===== src/rtl/mdu_pkg.sv =====
// Shared constants for the HI/LO multiply/divide unit: op codes, FSM states,
// datapath width and iteration count.
package mdu_pkg;

  localparam int DATA_W = 32;
  localparam int ITER   = 32;

  localparam logic [1:0] MDU_MULT  = 2'b00;
  localparam logic [1:0] MDU_MULTU = 2'b01;
  localparam logic [1:0] MDU_DIV   = 2'b10;
  localparam logic [1:0] MDU_DIVU  = 2'b11;

  typedef enum logic [1:0] {
    S_IDLE = 2'd0,
    S_CALC = 2'd1,
    S_FIX  = 2'd2
  } state_t;

endpackage


===== src/rtl/mdu_signfix.sv =====
// Combinational conditional two's-complement negate; gives |x| when i_neg is
// the sign of x, and applies the result sign at the end of an operation.
module mdu_signfix #(
  parameter int W = 32
) (
  input  logic [W-1:0] i_val,
  input  logic         i_neg,
  output logic [W-1:0] o_val
);

  assign o_val = i_neg ? (~i_val + W'(1)) : i_val;

endmodule


===== src/rtl/mdu_hilo.sv =====
// Iterative MULT/MULTU/DIV/DIVU unit with HI/LO registers and MTHI/MTLO writes.
// Define MDU_ZERO_SHORTCUT_EN to finish operations with a zero operand in one cycle.
module mdu_hilo
  import mdu_pkg::*;
#(
  parameter int DATA_W = mdu_pkg::DATA_W,
  parameter int CNT_W  = 6
) (
  input  logic              clk,
  input  logic              rst_n,
  input  logic              MDU_start,
  input  logic [1:0]        MDU_op,
  input  logic [DATA_W-1:0] MDU_src_a,
  input  logic [DATA_W-1:0] MDU_src_b,
  input  logic              MDU_mthi,
  input  logic              MDU_mtlo,
  output logic              MDU_busy,
  output logic              MDU_done,
  output logic [DATA_W-1:0] MDU_hi,
  output logic [DATA_W-1:0] MDU_lo
);

  localparam int AW = 2 * DATA_W;

  state_t            r_state, w_state_nxt;
  logic [CNT_W-1:0]  r_cnt;
  logic              r_is_div;
  logic              r_neg_q;
  logic              r_neg_r;
  logic              r_div0;
  logic [DATA_W-1:0] r_opnd;
  logic [AW-1:0]     r_acc;
  logic [DATA_W-1:0] r_hi, r_lo;
  logic              r_done;

  // Operand decode and magnitudes
  logic              w_is_div, w_signed, w_a_neg, w_b_neg, w_b_zero, w_zero;
  logic [DATA_W-1:0] w_abs_a, w_abs_b;

  assign w_is_div = (MDU_op == MDU_DIV) || (MDU_op == MDU_DIVU);
  assign w_signed = (MDU_op == MDU_MULT) || (MDU_op == MDU_DIV);
  assign w_a_neg  = w_signed & MDU_src_a[DATA_W-1];
  assign w_b_neg  = w_signed & MDU_src_b[DATA_W-1];
  assign w_b_zero = (MDU_src_b == '0);

`ifdef MDU_ZERO_SHORTCUT_EN
  assign w_zero = (MDU_src_a == '0) || w_b_zero;
`else
  assign w_zero = 1'b0;
`endif

  mdu_signfix #(.W(DATA_W)) u_abs_a (.i_val(MDU_src_a), .i_neg(w_a_neg), .o_val(w_abs_a));
  mdu_signfix #(.W(DATA_W)) u_abs_b (.i_val(MDU_src_b), .i_neg(w_b_neg), .o_val(w_abs_b));

  // One shift-add multiply step: r_acc = {partial product, remaining multiplier bits}
  logic [DATA_W:0] w_mul_sum;
  logic [AW-1:0]   w_mul_nxt;

  assign w_mul_sum = {1'b0, r_acc[AW-1:DATA_W]} + (r_acc[0] ? {1'b0, r_opnd} : '0);
  assign w_mul_nxt = {w_mul_sum, r_acc[DATA_W-1:1]};

  // One restoring divide step: r_acc = {remainder, dividend/quotient bits}
  logic [DATA_W:0] w_div_part, w_div_rem;
  logic            w_div_ge;
  logic [AW-1:0]   w_div_nxt;

  assign w_div_part = r_acc[AW-1:DATA_W-1];
  assign w_div_ge   = (w_div_part >= {1'b0, r_opnd});
  assign w_div_rem  = w_div_ge ? (w_div_part - {1'b0, r_opnd}) : w_div_part;
  assign w_div_nxt  = {w_div_rem[DATA_W-1:0], r_acc[DATA_W-2:0], w_div_ge};

  // Sign correction applied at FIX
  logic [AW-1:0]     w_prod;
  logic [DATA_W-1:0] w_quo, w_rem, w_fix_hi, w_fix_lo;

  mdu_signfix #(.W(AW))     u_fix_prod (.i_val(r_acc),                 .i_neg(r_neg_q), .o_val(w_prod));
  mdu_signfix #(.W(DATA_W)) u_fix_quo  (.i_val(r_acc[DATA_W-1:0]),     .i_neg(r_neg_q), .o_val(w_quo));
  mdu_signfix #(.W(DATA_W)) u_fix_rem  (.i_val(r_acc[AW-1:DATA_W]),    .i_neg(r_neg_r), .o_val(w_rem));

  assign w_fix_hi = r_is_div ? w_rem : w_prod[AW-1:DATA_W];
  assign w_fix_lo = r_is_div ? (r_div0 ? '1 : w_quo) : w_prod[DATA_W-1:0];

  // NOTE: every always_comb output gets a default first so no path leaves it unassigned (no latch).
  always_comb begin
    w_state_nxt = r_state;
    case (r_state)
      S_IDLE:  if (MDU_start) w_state_nxt = w_zero ? S_FIX : S_CALC;
      S_CALC:  if (r_cnt == CNT_W'(ITER - 1)) w_state_nxt = S_FIX;
      S_FIX:   w_state_nxt = S_IDLE;
      default: w_state_nxt = S_IDLE;
    endcase
  end

  // NOTE: state updates use non-blocking assignments so all registers see pre-edge values.
  always_ff @(posedge clk or negedge rst_n) begin
    if (!rst_n) r_state <= S_IDLE;
    else        r_state <= w_state_nxt;
  end

  // NOTE: datapath registers are reset too, so an aborted operation leaves no stale partial state.
  always_ff @(posedge clk or negedge rst_n) begin
    if (!rst_n) begin
      r_cnt    <= '0;
      r_is_div <= 1'b0;
      r_neg_q  <= 1'b0;
      r_neg_r  <= 1'b0;
      r_div0   <= 1'b0;
      r_opnd   <= '0;
      r_acc    <= '0;
      r_hi     <= '0;
      r_lo     <= '0;
      r_done   <= 1'b0;
    end else begin
      r_done <= 1'b0;
      case (r_state)
        S_IDLE: begin
          if (MDU_start) begin
            r_cnt    <= '0;
            r_is_div <= w_is_div;
            r_neg_q  <= w_a_neg ^ w_b_neg;
            r_neg_r  <= w_a_neg;
            r_div0   <= w_is_div & w_b_zero;
            r_opnd   <= w_is_div ? w_abs_b : w_abs_a;
            // A zero-operand shortcut preloads the final magnitudes and goes straight to FIX
            if (w_zero)
              r_acc <= (w_is_div && w_b_zero) ? {w_abs_a, {DATA_W{1'b0}}} : '0;
            else
              r_acc <= {{DATA_W{1'b0}}, (w_is_div ? w_abs_a : w_abs_b)};
          end else begin
            if (MDU_mthi) r_hi <= MDU_src_a;
            if (MDU_mtlo) r_lo <= MDU_src_a;
          end
        end
        S_CALC: begin
          r_acc <= r_is_div ? w_div_nxt : w_mul_nxt;
          r_cnt <= r_cnt + CNT_W'(1);
        end
        S_FIX: begin
          r_hi   <= w_fix_hi;
          r_lo   <= w_fix_lo;
          r_done <= 1'b1;
        end
        default: ;
      endcase
    end
  end

  assign MDU_busy = (r_state != S_IDLE);
  assign MDU_done = r_done;
  assign MDU_hi   = r_hi;
  assign MDU_lo   = r_lo;

endmodule


===== config.mk =====
export PLATFORM = ihp-sg13g2
export DESIGN_NAME = mdu_hilo
export DESIGN_NICKNAME = d
export VERILOG_FILES = /design/src/rtl/mdu_pkg.sv /design/src/rtl/mdu_signfix.sv /design/src/rtl/mdu_hilo.sv
export SDC_FILE = /design/constraint.sdc
export NUM_CORES = 1
export LEC_CHECK = 0
export BUFFER_PORTS_ARGS = -buffer_cell sg13g2_buf_2
export CAP_MARGIN = 15
export CORE_MARGIN = 24
export CORE_UTILIZATION = 55
export DETAILED_ROUTE_END_ITERATION = 10
export GPL_TIMING_DRIVEN = 0
export PLACE_DENSITY = 0.77
export SLEW_MARGIN = 10
export SYNTH_ARGS = -nofsm -noshare
export SYNTH_HDL_FRONTEND = slang
export SYNTH_HIERARCHICAL = 1
export SYNTH_SLANG_ARGS = --single-unit

===== constraint.sdc =====
create_clock -name clk -period 1.9 [get_ports clk]
set_input_delay 0.38 -clock clk [delete_from_list [all_inputs] [get_ports clk]]
set_output_delay 0.38 -clock clk [all_outputs]
set_load 0.01 [all_outputs]

==> After elaboration in Yosys (flattened, before gate mapping) <==
Cells that the tools add are included.
{ "op_classes": {"addsub": 8, "multipliers": 0, "n_div": 0, "order_cmp": 1, "eq_ne": 10, "n_shift": 0, "mux": 27, "bitwise_logic": 9, "reduce_logical": 13} }
{ "op_table": {"columns": ["operator", "count"], "rows": [
  ["32-bit two-way mux", 15],
  ["64-bit two-way mux", 3],
  ["32-bit by 1-bit adder with 32-bit output (second input constant)", 4],
  ["32-bit NOT", 4],
  ["32-bit case mux with 2 select lines", 2],
  ["64-bit case mux with 2 select lines", 1],
  ["64-bit by 1-bit adder with 64-bit output (second input constant)", 1],
  ["64-bit NOT", 1],
  ["32-bit by 32-bit adder with 33-bit output", 1],
  ["33-bit by 32-bit >= comparator with 1-bit output", 1],
  ["32-bit logical NOT", 1],
  ["32-bit subtractor", 1],
  ["6-bit case mux with 2 select lines", 1],
  ["2-bit != test (second input constant)", 5],
  ["6-bit by 1-bit adder with 6-bit output (second input constant)", 1],
  ["2-bit == test (second input constant)", 3],
  ["6-bit by 5-bit == test with 1-bit output (second input constant)", 1],
  ["6-bit two-way mux", 1],
  ["2-bit AND reduction", 3],
  ["3-bit AND reduction", 2],
  ["2-bit nonzero test", 3],
  ["2-bit logical NOT", 2],
  ["2-bit two-way mux", 2],
  ["2-bit case mux with 2 select lines", 1],
  ["5 further kinds", 8]
]} }
{ "totals": {"ff_bits": 173, "latch_bits": 0, "ramBits": 0, "rom_bits": 0, "in_bits": 71, "out_inout_bits": 66, "elab_cells": 79, "mem_count": 0} }

==> Logic depth before layout (Yosys ltp) <==
Gate-level depths: netlist of run 1.
{ "depth": {"word_depth": 7, "ltp_mapped": 18, "depth_no_buf": 12} }

==> Cells and area by module <==
The synthesis of run 1 kept the hierarchy.
{ "by_module_without_submodules": {"columns": ["module", "n_inst", "cells_per_inst", "area_each_um2"], "rows": [
  ["mdu_hilo", 1, 1966, 26435.5],
  ["mdu_signfix at u_abs_a ...", 4, 98, 1103.2],
  ["mdu_signfix at u_fix_prod", 1, 228, 2534.7]
]} }

==> Worst setup path after synthesis of run 1 <==
No wires, ideal clock.
{ "synth_timing": {"path_type": "register to register", "startpoint": "reg r_acc[41]", "endpoint": "reg r_acc[44]", "setup_ps": 128, "arrival_ps": 2031, "required_time_ps": 1772, "path_slack_ps": -259, "stages_incl_launch_ff": 19, "n_path_buf": 6, "cell_sequence": "dfrbpq_1 buf_4 xor2_1 nor4_2 a221oi_1 buf_2 nand4_1 a21o_1 a221oi_1 buf_4 o21ai_1 a221oi_1 buf_2 or2_2 buf_8 buf_16 nor2_2 xnor2_1 o21ai_1"} }
{ "synth_via": {"elab_chain_cells": 4} }
{ "synth_rtl": {"columns": ["item", "line", "rtl"], "rows": [
  ["from (decl)", "mdu_hilo.sv:32", "logic [AW-1:0] r_acc;"],
  ["from (signal assigned)", "mdu_hilo.sv:126", "r_acc <= (w_is_div && w_b_zero) ? {w_abs_a, {DATA_W{1'b0}}} : '0;"],
  ["from (signal assigned)", "mdu_hilo.sv:128", "r_acc <= {{DATA_W{1'b0}}, (w_is_div ? w_abs_a : w_abs_b)};"],
  ["from (signal assigned)", "mdu_hilo.sv:135", "r_acc <= r_is_div ? w_div_nxt : w_mul_nxt;"],
  ["32-bit subtractor / 33-bit by 32-bit >= comparator with 1-bit output (equally long branches)", "mdu_hilo.sv:69, mdu_hilo.sv:68", null],
  ["32-bit two-way mux", "mdu_hilo.sv:69", "assign w_div_rem = w_div_ge ? (w_div_part - {1'b0, r_opnd}) : w_div_part;"],
  ["64-bit two-way mux *", "mdu_hilo.sv:135", null],
  ["64-bit case mux with 2 select lines *", "mdu_hilo.sv:115", "case (r_state)"]
]} }
Every way passes the cells marked *; elsewhere a longest branch is shown, timed or not.
A chain may end at the register's enable or synchronous reset.

==> Final worst setup path of run 1 <==
{ "layout_timing": {"startpoint": "reg r_acc[49]", "endpoint": "reg r_acc[45]"} }
{ "layout_via": {"elab_chain_cells": 4} }
{ "layout_rtl": {"columns": ["item", "line", "rtl"], "rows": [
  ["33-bit by 32-bit >= comparator with 1-bit output", "mdu_hilo.sv:68", "assign w_div_ge = (w_div_part >= {1'b0, r_opnd});"],
  ["32-bit two-way mux", "mdu_hilo.sv:69", null],
  ["64-bit two-way mux", "mdu_hilo.sv:135", null],
  ["64-bit case mux with 2 select lines", "mdu_hilo.sv:115", null]
]} }
No other way between the ends.

==> run summary, run 1 <==
STATUS
-------------------------------------------------------------------------------------
Run status ............................................................. finished with violations
Violated checks ........................................................ max-fanout violations, negative setup slack

CTS
-------------------------------------------------------------------------------------
Clock-pin slew of the registers on the worst-case setup and hold paths .      0.03 ns
Maximum clock path buffer count ........................................            3
H-tree level count .....................................................            5
Clock tree root buffer cell ............................................ sg13g2_buf_8
Number of CTS-inserted buffers .........................................           49
Hold-fix buffers at CTS ................................................            0
CTS tree ...............................................................         done
Clock tree sinks .......................................................          173
Source-to-sink clock delay at the later pin of the worst-skew pair .....      0.39 ns

SETUP PATH
-------------------------------------------------------------------------------------
Delay of the slowest cell on the worst path ............................      0.22 ns
Minimum setup slack among reg-to-reg paths .............................     -0.68 ns
Worst path bufs/invs ...................................................            9
Cell breakdown of the critical path .................................... buf_4, buf_2, buf_4, nor2b_1, nor3_2, o21ai_1, a21o_1, nor4_2, a221oi_1, buf_4, buf_8, nor3_2, a221oi_1, buf_2, or2_2, buf_8, buf_16, buf_16, nor2_2, xnor2_1, o21ai_1
Critical Path End Type .................................................         flop
Family with the most delay on the worst path ........................... buffers and inverters
Cell type of the slowest stage on the worst timing path ................ sg13g2_nor4_2
FF-to-FF Start .........................................................    r_acc[49]
Worst Path Class, Setup ................................................ flop to flop
Largest fanout on the critical path ....................................            8
Worst R2R End ..........................................................    r_acc[45]
Beginning of the critical path .........................................    r_acc[49]
Most prevalent standard cell on the critical path ...................... sg13g2_buf_4
Type of origin of the critical path ....................................         flop
Arrival time worst endpoint ............................................      2.81 ns
Number of cells on the worst reg-to-reg path ...........................           21
CP Data Required Time ..................................................      2.13 ns

LOGIC SYNTHESIS
-------------------------------------------------------------------------------------
Number of storage elements in the synthesis netlist ....................          173
Number of synthesis warnings ...........................................            8
Library cells used by synthesis ........................................           39
Area fraction of the dominant cell type after synthesis ................        0.254
Most area-hungry cell type in the Yosys netlist ........................ sg13g2_dfrbpq_1
Predominant post-synthesis flop cell ................................... sg13g2_dfrbpq_1
Largest cells by area after synthesis .................................. sg13g2_dfrbpq_1, sg13g2_xnor2_1, sg13g2_o21ai_1, sg13g2_nand2_1, sg13g2_mux2_1
Sequential element share of the synthesized area .......................        0.254
Synthesized Nets .......................................................        2,657
Post-Syn Instances .....................................................        2,586
Netlist Area Pre-Place .................................................   33,400 um2
Mean Syn Cell Area .....................................................     12.9 um2

MIN PATH
-------------------------------------------------------------------------------------
Hold worst-path end ....................................................      r_neg_q
Number of cells on the worst hold path .................................            3
Worst hold path class .................................................. input port to flop
Launch instance of the worst min-delay path ............................    MDU_op[0]

PLACEMENT
-------------------------------------------------------------------------------------
Detailed placer's ending HPWL ..........................................      83.1 mm
Cells after DPL ........................................................        2,945
Number of port buffers .................................................          136
Final RePlAce weighted congestion ......................................        0.544
Total cell area at the placement stage .................................   36,300 um2

LAYOUT
-------------------------------------------------------------------------------------
Number of filler instances in the final layout .........................        2,867
Post-layout instance count excluding filler cells ......................        3,153
Design area ............................................................   40,600 um2
Share of layout cells above drive strength 1 ...........................        0.178
Syn-to-layout area delta ...............................................        21.7%
Number of diodes added for antenna fixing ..............................            0
Number of nets in the layout ...........................................        3,213

TIMING
-------------------------------------------------------------------------------------
Final hold violations ..................................................            0
Final cycle utilization of the critical path ...........................         1.36
Number of max-fanout violations in the final report ....................            1
Count of final setup violators .........................................           72
Worst rel slew slack ...................................................        0.840
Transition time at the pin with the least slew margin ..................     0.400 ns
Highest clock rate .....................................................      387 MHz
Final worst slack ......................................................    -0.683 ns
Slew Limit Fails .......................................................            0
Setup Skew .............................................................    0.0134 ns
Unrepaired setup endpoints after global routing ........................          yes
Tmin final .............................................................      2.58 ns

POWER AND IR DROP
-------------------------------------------------------------------------------------
Areal power density over the cells .....................................   749 nW/um2
IR Drop Worst-Case VDD .................................................      23.5 mV
Leakage power ..........................................................      1490 nW

DETAILED ROUTING
-------------------------------------------------------------------------------------
Initial detailed-routing violation count ...............................        2,592
Residual DRC ...........................................................            0
Detailed-route wire length per cell ....................................      33.5 um
Detail-routed via count per cell .......................................         7.09
Vias after detailed routing ............................................       22,400
Routed WL ..............................................................       106 mm
Iteration count of the initial detailed-routing pass ...................            5
Count of nets left with antenna violations after detail routing ........            0

FLOORPLAN
-------------------------------------------------------------------------------------
Area of the die ........................................................   86,700 um2
Horizontal extent of the die ...........................................       294 um
Die span in y ..........................................................       294 um
Starting density of the core ...........................................        0.560
Tap cell count .........................................................            0
Standard cell core area ................................................   59,600 um2
IO Count ...............................................................          137
Number of placement rows ...............................................           64

GRT
-------------------------------------------------------------------------------------
Largest net degree at the start of global routing ......................           17
Initial antenna violation count ........................................            0
Wire length of the first global-routing pass ...........................       151 mm
Total track usage ......................................................        0.154
Global-route congestion overflow total .................................            0
Number of global-route vias before repair ..............................       20,200

RUN
-------------------------------------------------------------------------------------
Number of maximum-capacitance constraint violations ....................            0

-- kinds of logic after synthesis --
group                     Yosys count  synth area share
AOI/OAI and AO/OA                 723             0.207
DFF                               173             0.254
muxes                             117            0.0636
and+or+nand+nor                   974             0.265
buffers and inverters             310            0.0845
xor gates and xnor gates          289             0.126
-- worst register-to-register path, stage by stage, from the launching register on --
cell,delay [ns]
sg13g2_dfrbpq_1,0.19
sg13g2_buf_4,0.11
sg13g2_buf_2,0.10
sg13g2_buf_4,0.10
sg13g2_nor2b_1,0.09
sg13g2_nor3_2,0.11
sg13g2_o21ai_1,0.08
sg13g2_a21o_1,0.14
sg13g2_nor4_2,0.22
sg13g2_a221oi_1,0.14
sg13g2_buf_4,0.12
sg13g2_buf_8,0.08
sg13g2_nor3_2,0.11
sg13g2_a221oi_1,0.06
sg13g2_buf_2,0.12
sg13g2_or2_2,0.15
sg13g2_buf_8,0.10
sg13g2_buf_16,0.08
sg13g2_buf_16,0.08
sg13g2_nor2_2,0.05
sg13g2_xnor2_1,0.07
sg13g2_o21ai_1,0.13
-- layer usage --
metal | global-route usage | vias up | wire (um)
Metal5 | 0 | - | 313
Metal4 | 0.0466 | 57 | 18000
Metal3 | 0.219 | 1845 | 42100
Metal2 | 0.372 | 10300 | 45100
Metal1 | - | 10200 | -
-- worst max-delay path by stage --
stage           endpoint  cells after the start
2_1_floorplan  r_acc[44]                     18
3_3_place_gp   r_acc[60]                      1
3_5_place_dp   r_acc[33]                     19
4_1_cts        r_acc[45]                     19
5_1_grt        r_acc[43]                     21
6_report       r_acc[45]                     21
-- cell type report --
type | count | area, um2 | area share
plain buffers | 244 | 2690 | 0.0662
flip-flops and latches | 173 | 8520 | 0.210
repair buffers | 516 | 4960 | 0.122
inverters | 55 | 316 | 0.00777
clock inverters | 13 | 70.8 | 0.00174
clock buffers | 49 | 1500 | 0.0370
multi-input cells | 2103 | 22600 | 0.556
-- sequential cells by signal, indices dropped and copies added, names as in the netlist --
signal	flops
MDU_done	1
MDU_hi	32
MDU_lo	32
r_acc	64
r_cnt	6
r_div0	1
r_is_div	1
r_neg_q	1
r_neg_r	1
r_opnd	32
r_state	2
-- Yosys cell counts, types with 5 or more instances --
master           instances
sg13g2_o21ai_1         408
sg13g2_nand2_1         328
sg13g2_xnor2_1         269
sg13g2_a21oi_1         206
sg13g2_dfrbpq_1        173
sg13g2_buf_1           162
sg13g2_mux2_1          117
sg13g2_or2_1           112
sg13g2_nor2_1          102
sg13g2_and2_1           67
sg13g2_a22oi_1          55
sg13g2_inv_1            55
sg13g2_nand2b_1         54
sg13g2_nand3_1          54
sg13g2_buf_2            46
sg13g2_nor3_1           44
sg13g2_or3_1            36
sg13g2_nor4_1           32
sg13g2_buf_4            27
sg13g2_a221oi_1         26
sg13g2_nor2b_1          26
sg13g2_nand4_1          24
sg13g2_a21o_1           23
sg13g2_or4_1            23
sg13g2_xor2_1           20
sg13g2_nor4_2           18
sg13g2_buf_8            17
sg13g2_nor2_2           16
sg13g2_and3_1            9
sg13g2_nand3b_1          7
sg13g2_nor3_2            7
sg13g2_a21oi_2           5
-- cell usage in the layout, fill, tap and decap left out, types with 32 or more instances in the layout --
master,netlist,layout
sg13g2_o21ai_1,408,408
sg13g2_a22oi_1,55,55
sg13g2_and2_1,67,67
sg13g2_nor3_1,44,32
sg13g2_xnor2_1,269,269
sg13g2_inv_1,55,61
sg13g2_buf_1,162,422
sg13g2_or2_1,112,112
sg13g2_nand3_1,54,54
sg13g2_nor2_1,102,94
sg13g2_buf_4,27,45
sg13g2_buf_16,3,32
sg13g2_nand2_1,328,315
sg13g2_dfrbpq_1,173,148
sg13g2_a21oi_2,5,37
sg13g2_mux2_1,117,117
sg13g2_buf_2,46,229
sg13g2_buf_8,17,81
sg13g2_a21oi_1,206,174
sg13g2_nand2b_1,54,51
sg13g2_or3_1,36,36
-- power breakdown --
group	switching [mW]	internal (mW)
registers	0.821	7.28
logic	10.3	8.23
clock network	1.31	2.52
total	12.4	18.0
-- repair_timing --
item / in CTS / in global routing
gates resized for setup: 232 / 70
setup buffers: 110 / 51
gates cloned: 0 / 0
setup endpoints to repair: 125 / 125
pin swaps: 117 / 100
-- per-stage QoR --
step | setup WS [ns] | setup TNS, ns | power [mW] | util | hold WS [ns]
finish | -0.683 | -28.04 | 30.5 | 0.682 | 0.258
detailed placement | -1.74 | -75.15 | 23.7 | 0.609 | 0.275
floorplan | -0.200 | -4.78 | 19.1 | - | 0.252
CTS | -0.543 | -20.63 | 29.2 | 0.670 | 0.232
global placement | -0.920 | -176.29 | 22.5 | 0.582 | 0.271
global route | -0.798 | -36.35 | 32.0 | 0.682 | 0.231
(Power assumes the default switching activity.)
==> inputs of run 2 (changes only) <==
- ABC_AREA: not set -> 1
==> run summary, run 2 <==
PLACEMENT
-------------------------------------------------------------------------------------
Final RePlAce weighted congestion ......................................        0.601   +11%
Cells after DPL ........................................................        3,001   +1.9%
Detailed placer's ending HPWL ..........................................      78.4 mm   -5.6%
Number of port buffers .................................................          135   -0.74%

POWER AND IR DROP
-------------------------------------------------------------------------------------
Areal power density over the cells .....................................   850 nW/um2   +13%
IR Drop Worst-Case VDD .................................................      16.0 mV   -32%
Leakage power ..........................................................      1330 nW   -11%

TIMING
-------------------------------------------------------------------------------------
Unrepaired setup endpoints after global routing ........................          yes
Worst rel slew slack ...................................................        0.851   +0.0108
Number of max-fanout violations in the final report ....................            1   unchanged
Highest clock rate .....................................................      279 MHz   -28%
Count of final setup violators .........................................          117   +63%
Slew Limit Fails .......................................................            0   unchanged
Final worst slack ......................................................     -1.69 ns   -1.01 ns
Sum of negative setup slack ............................................    -89.76 ns   -61.72 ns
Setup Skew .............................................................    0.0139 ns   +0.000447 ns
Tmin final .............................................................      3.59 ns   +1.01 ns
Final cycle utilization of the critical path ...........................         1.89   +0.530
Final hold violations ..................................................            0   unchanged
Transition time at the pin with the least slew margin ..................     0.373 ns   -0.0271 ns

SETUP PATH
-------------------------------------------------------------------------------------
Cell type of the slowest stage on the worst timing path ................ sg13g2_dfrbpq_2
Beginning of the critical path .........................................    r_acc[32]
Most prevalent standard cell on the critical path ...................... sg13g2_nand2_2
Worst path bufs/invs ...................................................            9   unchanged
CP Data Required Time ..................................................      2.16 ns   +0.03 ns
Family with the most delay on the worst path ........................... simple AND/OR/NAND/NOR gates
Largest fanout on the critical path ....................................            6   -2
Type of origin of the critical path ....................................         flop
FF-to-FF Start .........................................................    r_acc[32]
Delay of the slowest cell on the worst path ............................      0.19 ns   -0.03 ns
Arrival time worst endpoint ............................................      3.85 ns   +1.04 ns
Worst Path Class, Setup ................................................ flop to flop
Critical Path End Type .................................................         flop

FLOORPLAN
-------------------------------------------------------------------------------------
IO Count ...............................................................          137   unchanged
Standard cell core area ................................................   56,000 um2   -6.0%
Die span in y ..........................................................       287 um   -2.4%
Number of placement rows ...............................................           62   -3.1%
Starting density of the core ...........................................        0.562   +0.00114
Tap cell count .........................................................            0   unchanged
Area of the die ........................................................   82,500 um2   -4.8%
Horizontal extent of the die ...........................................       287 um   -2.4%

LAYOUT
-------------------------------------------------------------------------------------
Leading cell type in the layout, fill and taps excluded ................ sg13g2_buf_1
Largest reg by FF count ................................................        r_acc
Number of nets in the layout ...........................................        3,487   +8.5%
Number of diodes added for antenna fixing ..............................            0   unchanged
Number of flip-flops under the largest register name ...................           64   unchanged
Post-layout instance count excluding filler cells ......................        3,427   +8.7%
Share of layout cells above drive strength 1 ...........................        0.185   +0.00768
Most frequent cells in the layout ...................................... sg13g2_buf_1, sg13g2_inv_1, sg13g2_o21ai_1
Syn-to-layout area delta ...............................................        26.4%

CTS
-------------------------------------------------------------------------------------
H-tree level count .....................................................            5   unchanged
Clock tree sinks .......................................................          173   unchanged
Maximum clock path buffer count ........................................            3   unchanged
Number of CTS-inserted buffers .........................................           49   unchanged
Clock tree root buffer cell ............................................ sg13g2_buf_8
Source-to-sink clock delay at the later pin of the worst-skew pair .....      0.39 ns   about the same
CTS tree ...............................................................         done
Clock-pin slew of the registers on the worst-case setup and hold paths .      0.04 ns   about the same

LOGIC SYNTHESIS
-------------------------------------------------------------------------------------
Top-count cell post-synth .............................................. sg13g2_nand2_1
Mean Syn Cell Area .....................................................     11.6 um2   -9.9%
Synthesized Nets .......................................................        2,775   +4.4%
Post-Syn Instances .....................................................        2,704   +4.6%
Leading cell types by count after synthesis ............................ sg13g2_nand2_1, sg13g2_inv_1, sg13g2_o21ai_1
Netlist Area Pre-Place .................................................   31,500 um2   -5.8%
Number of storage elements in the synthesis netlist ....................          173   unchanged
Area fraction of the dominant cell type after synthesis ................        0.269   +0.0155
Predominant post-synthesis flop cell ................................... sg13g2_dfrbpq_1
Sequential element share of the synthesized area .......................        0.269   +0.0155
Most area-hungry cell type in the Yosys netlist ........................ sg13g2_dfrbpq_1
Library cells used by synthesis ........................................           36   -7.7%
Number of synthesis warnings ...........................................            8   unchanged
Largest cells by area after synthesis .................................. sg13g2_dfrbpq_1, sg13g2_o21ai_1, sg13g2_nand2_1, sg13g2_xnor2_1, sg13g2_a21oi_1

DETAILED ROUTING
-------------------------------------------------------------------------------------
Detail-routed via count per cell .......................................         6.67   -6.0%
Metal3 wire len ........................................................      45.0 mm   +6.8%
Routed WL ..............................................................       105 mm   -0.66%
Residual DRC ...........................................................            0   unchanged
Initial detailed-routing violation count ...............................        2,415   -6.8%
Metal4 wire length .....................................................      16.3 mm   -9.7%
Count of nets left with antenna violations after detail routing ........            0   unchanged
Vias after detailed routing ............................................       22,800   +2.1%
WL Metal2 ..............................................................      42.7 mm   -5.2%
Iteration count of the initial detailed-routing pass ...................            5   unchanged
Highest layer used for signal routing ..................................       Metal5
Detailed-route wire length per cell ....................................      30.6 um   -8.6%

GRT
-------------------------------------------------------------------------------------
Total track usage ......................................................        0.161   +0.00647
Wire length of the first global-routing pass ...........................       151 mm   -0.29%
Initial antenna violation count ........................................            0   unchanged
Largest net degree at the start of global routing ......................           17   unchanged
Global-route congestion overflow total .................................            0   unchanged
Number of global-route vias before repair ..............................       20,700   +2.6%

MIN PATH
-------------------------------------------------------------------------------------
Worst hold path class .................................................. input port to flop
Launch instance of the worst min-delay path ............................ MDU_src_b[2]

RUN
-------------------------------------------------------------------------------------
Number of maximum-capacitance constraint violations ....................            0   unchanged

STATUS
-------------------------------------------------------------------------------------
Run status ............................................................. finished with violations
Violated checks ........................................................ max-fanout violations, negative setup slack

run 2: per-stage QoR:
step | hold slack [ns] | power (mW) | worst slack [ns] | util | cell area (um2)
floorplan | 0.261 | 20.2 | -0.825 | - | 31700
global placement | 0.273 | 23.8 | -1.28 | 0.588 | 32900
detailed placement | 0.287 | 24.8 | -2.34 | 0.609 | 34100
CTS | 0.248 | 31.8 | -1.39 | 0.686 | 38500
global route | 0.271 | 35.6 | -1.88 | 0.710 | 39800
finish | 0.278 | 33.8 | -1.69 | 0.710 | 39800
run 2: power breakdown:
group	total, mW	switching (mW)	internal [mW]
clock network	3.91	1.39	2.52
registers	8.80	1.41	7.40
logic	21.1	11.6	9.48
run 2: repair_timing:
item                                    in CTS  in global routing
pin swaps                                   54                175
hold buffers                                 0                  0
endpoints found under the setup margin     125                132
gates resized for setup                    102                192
endpoints found under the hold margin        0                  0
setup buffers                              319                137
run 2: cell type report:
class	count	area, um2
Sequential cell	173	8500
Fill cell	2634	16200
Timing Repair Buffer	665	6010
Clock inverter	13	70.8
Buffer	143	2000
Multi-Input combinational cell	2009	19600
Clock buffer	49	1500
Inverter	375	2150
run 2: path summary, 6_finish.rpt:
kind                         endpoint  slack (ns)  cells after the start
setup / recovery            r_acc[58]       -1.69                     45
hold / removal                 r_div0        0.28                      5
max in group asynchronous   r_acc[34]        0.53                      5
setup reg to reg            r_acc[58]       -1.69                     45
min in group asynchronous  r_opnd[27]        0.51                      2
hold reg to reg              r_cnt[3]        0.29                      1
run 2: worst min-delay path: stages:
cell	delay (ns)
sg13g2_buf_2	0.06
sg13g2_nor4_1	0.04
sg13g2_nand4_1	0.04
sg13g2_nor4_1	0.04
sg13g2_a21o_1	0.07
run 2: metal layers:
layer   track usage  vias up
Metal3        0.252     2065
Metal1            -    10400
Metal2        0.366    10300
Metal4       0.0390      109
Metal5      0.00130        -
run 2: cells by family (layout without fill, tap and decap cells):
kind of cell / count (synthesis) / in the layout / synth area share
xor+xnor: 194 / 194 / 0.0895
buf+inv: 522 / 1245 / 0.133
compound gates: 694 / 694 / 0.207
flops: 173 / 173 / 0.269
simple gates: 1117 / 1117 / 0.299
mux: 4 / 4 / 0.00231
==> inputs of run 3 (changes only) <==
- CTS_BUF_LIST: not set -> sg13g2_buf_8
==> run summary, run 3 (synthesis gave the netlist of run 2 again) <==
STATUS
-------------------------------------------------------------------------------------
Violated checks ........................................................ max-fanout violations, negative setup slack
Run status ............................................................. finished with violations

GRT
-------------------------------------------------------------------------------------
Total track usage ......................................................        0.181   +0.0206
Global-route congestion overflow total .................................            0   unchanged
Largest net degree at the start of global routing ......................           17   unchanged
Wire length of the first global-routing pass ...........................       170 mm   +12%
Number of global-route vias before repair ..............................       23,000   +11%
Initial antenna violation count ........................................            0   unchanged

TIMING
-------------------------------------------------------------------------------------
Sum of negative setup slack ............................................   -107.79 ns   -18.04 ns
Final cycle utilization of the critical path ...........................         1.97   +0.0832
Final worst slack ......................................................     -1.85 ns   -0.158 ns
Unrepaired setup endpoints after global routing ........................          yes
Slew Limit Fails .......................................................            0   unchanged
Final hold violations ..................................................            0   unchanged
Transition time at the pin with the least slew margin ..................     0.393 ns   +0.0201 ns
Highest clock rate .....................................................      267 MHz   -4.2%
Worst rel slew slack ...................................................        0.843   -0.00801
Setup Skew .............................................................    0.0138 ns   -0.000118 ns
Number of max-fanout violations in the final report ....................            1   unchanged
Count of final setup violators .........................................          131   +12%
Tmin final .............................................................      3.75 ns   +0.158 ns

CTS
-------------------------------------------------------------------------------------
Clock tree sinks .......................................................          173   unchanged
Maximum clock path buffer count ........................................            3   unchanged
Source-to-sink clock delay at the later pin of the worst-skew pair .....      0.32 ns   -0.07 ns
H-tree level count .....................................................            5   unchanged
Clock tree root buffer cell ............................................ sg13g2_buf_8
Clock-pin slew of the registers on the worst-case setup and hold paths .      0.04 ns   about the same
CTS tree ...............................................................         done
Number of CTS-inserted buffers .........................................           49   unchanged
Hold-fix buffers at CTS ................................................            0   unchanged

POWER AND IR DROP
-------------------------------------------------------------------------------------
Total design power .....................................................      35.3 mW   +4.5%
IR Drop Worst-Case VDD .................................................      35.2 mV   +120%
Areal power density over the cells .....................................   848 nW/um2   -0.14%
Leakage power ..........................................................      1250 nW   -6.2%

SETUP PATH
-------------------------------------------------------------------------------------
Worst Path Class, Setup ................................................ flop to flop
Critical Path End Type .................................................         flop
CP Data Required Time ..................................................      2.11 ns   -0.05 ns
Cell type of the slowest stage on the worst timing path ................ sg13g2_dfrbpq_2
Most prevalent standard cell on the critical path ...................... sg13g2_nand2_2
Delay of the slowest cell on the worst path ............................      0.20 ns   about the same
Arrival time worst endpoint ............................................      3.95 ns   +0.10 ns
Type of origin of the critical path ....................................         flop
Largest fanout on the critical path ....................................            5   -1

PLACEMENT
-------------------------------------------------------------------------------------
Post-Place Setup Slack .................................................     -2.34 ns   unchanged
Final RePlAce weighted congestion ......................................        0.601   unchanged
Cells after DPL ........................................................        3,001   unchanged
Number of port buffers .................................................          135   unchanged
Detailed placer's ending HPWL ..........................................      78.4 mm   unchanged

DETAILED ROUTING
-------------------------------------------------------------------------------------
Vias after detailed routing ............................................       25,000   +9.6%
Residual DRC ...........................................................            0   unchanged
Detailed-route wire length per cell ....................................      31.9 um   +4.4%
Metal3 wire len ........................................................      46.8 mm   +4.0%
Initial detailed-routing violation count ...............................        2,851   +18%
Routed WL ..............................................................       117 mm   +12%
Metal4 wire length .....................................................      23.5 mm   +44%
WL Metal2 ..............................................................      44.9 mm   +5.0%
Detail-routed via count per cell .......................................         6.83   +2.4%
Count of nets left with antenna violations after detail routing ........            0   unchanged
Iteration count of the initial detailed-routing pass ...................            5   unchanged

FLOORPLAN
-------------------------------------------------------------------------------------
Number of placement rows ...............................................           62   unchanged
IO Count ...............................................................          137   unchanged
Standard cell core area ................................................   56,000 um2   unchanged
Horizontal extent of the die ...........................................       287 um   unchanged
Die span in y ..........................................................       287 um   unchanged
Tap cell count .........................................................            0   unchanged
Area of the die ........................................................   82,500 um2   unchanged
Starting density of the core ...........................................        0.562   unchanged

LAYOUT
-------------------------------------------------------------------------------------
Post-layout instance count excluding filler cells ......................        3,666   +7.0%
Share of layout cells above drive strength 1 ...........................        0.192   +0.00647
Largest reg by FF count ................................................        r_acc
Leading cell type in the layout, fill and taps excluded ................ sg13g2_buf_1
Number of flip-flops under the largest register name ...................           64   unchanged
Syn-to-layout area delta ...............................................        32.4%
Number of filler instances in the final layout .........................        2,442   -7.3%
Number of diodes added for antenna fixing ..............................            0   unchanged
Number of nets in the layout ...........................................        3,726   +6.9%
Most frequent cells in the layout ...................................... sg13g2_buf_1, sg13g2_inv_1, sg13g2_o21ai_1

RUN
-------------------------------------------------------------------------------------
Number of maximum-capacitance constraint violations ....................            0   unchanged

MIN PATH
-------------------------------------------------------------------------------------
Worst hold path class .................................................. flop to flop

## run 3: cell count changes in the layout (fill, tap and decap cells not counted), sizes merged
| cell | delta |
|---|---|
| buf | +239 |
## run 3: worst paths after layout
| kind | start | to | slack [ns] | depth (start not counted) |
|---|---|---|---|---|
| setup reg to reg | r_acc[32] | r_acc[37] | -1.85 | 46 |
| setup / recovery | r_acc[32] | r_acc[37] | -1.85 | 46 |
| hold reg to reg | MDU_hi[30] | MDU_hi[30] | 0.30 | 2 |
| min in group asynchronous | rst_n | r_opnd[27] | 0.57 | 2 |
| hold / removal | MDU_hi[30] | MDU_hi[30] | 0.30 | 2 |
| max in group asynchronous | rst_n | r_opnd[19] | 0.39 | 5 |
## run 3: per-layer routing
| layer | vias to the layer above | part of all wire | track usage |
|---|---|---|---|
| Metal4 | 219 | 0.20 | 0.0749 |
| Metal1 | 10800 | - | - |
| Metal2 | 11200 | 0.38 | 0.406 |
| Metal5 | - | 0.016 | 0.00415 |
| Metal3 | 2755 | 0.40 | 0.262 |
## run 3: critical path, delay by kind of cell (launching register included)
kind                   cells  cell delay [ns]
flip-flops                 1             0.20
AO/OA/AOI/OAI              3             0.17
buffers and inverters      9             0.70
AND/OR/NAND/NOR           34             2.52
## run 3: through the flow
stage | hold WS [ns] | utilization | area (um2)
detailed placement | 0.287 | 0.609 | 34100
CTS | 0.295 | 0.731 | 41000
global placement | 0.273 | 0.588 | 32900
finish | 0.296 | 0.743 | 41600
global route | 0.310 | 0.743 | 41600
floorplan | 0.261 | - | 31700
## run 3: what timing repair did
action                     CTS  global route
gates resized for setup    196           173
setup buffers              666           138
pin swaps                  130           190
setup endpoints to repair  130           157
## run 3: cell type report
cell class,count,area (um2),share of cell area
Timing Repair Buffer,903,8000,0.192
Multi-Input combinational cell,2009,19700,0.474
Clock buffer,49,1160,0.0278
Clock inverter,13,70.8,0.00170
Sequential cell,173,8490,0.204
Buffer,144,2040,0.0489
Inverter,375,2160,0.0520
## run 3: where the power goes
group	internal, mW	switching [mW]
Combinational	10.5	12.8
Clock	1.91	1.31
Sequential	7.39	1.44
Total	19.8	15.6
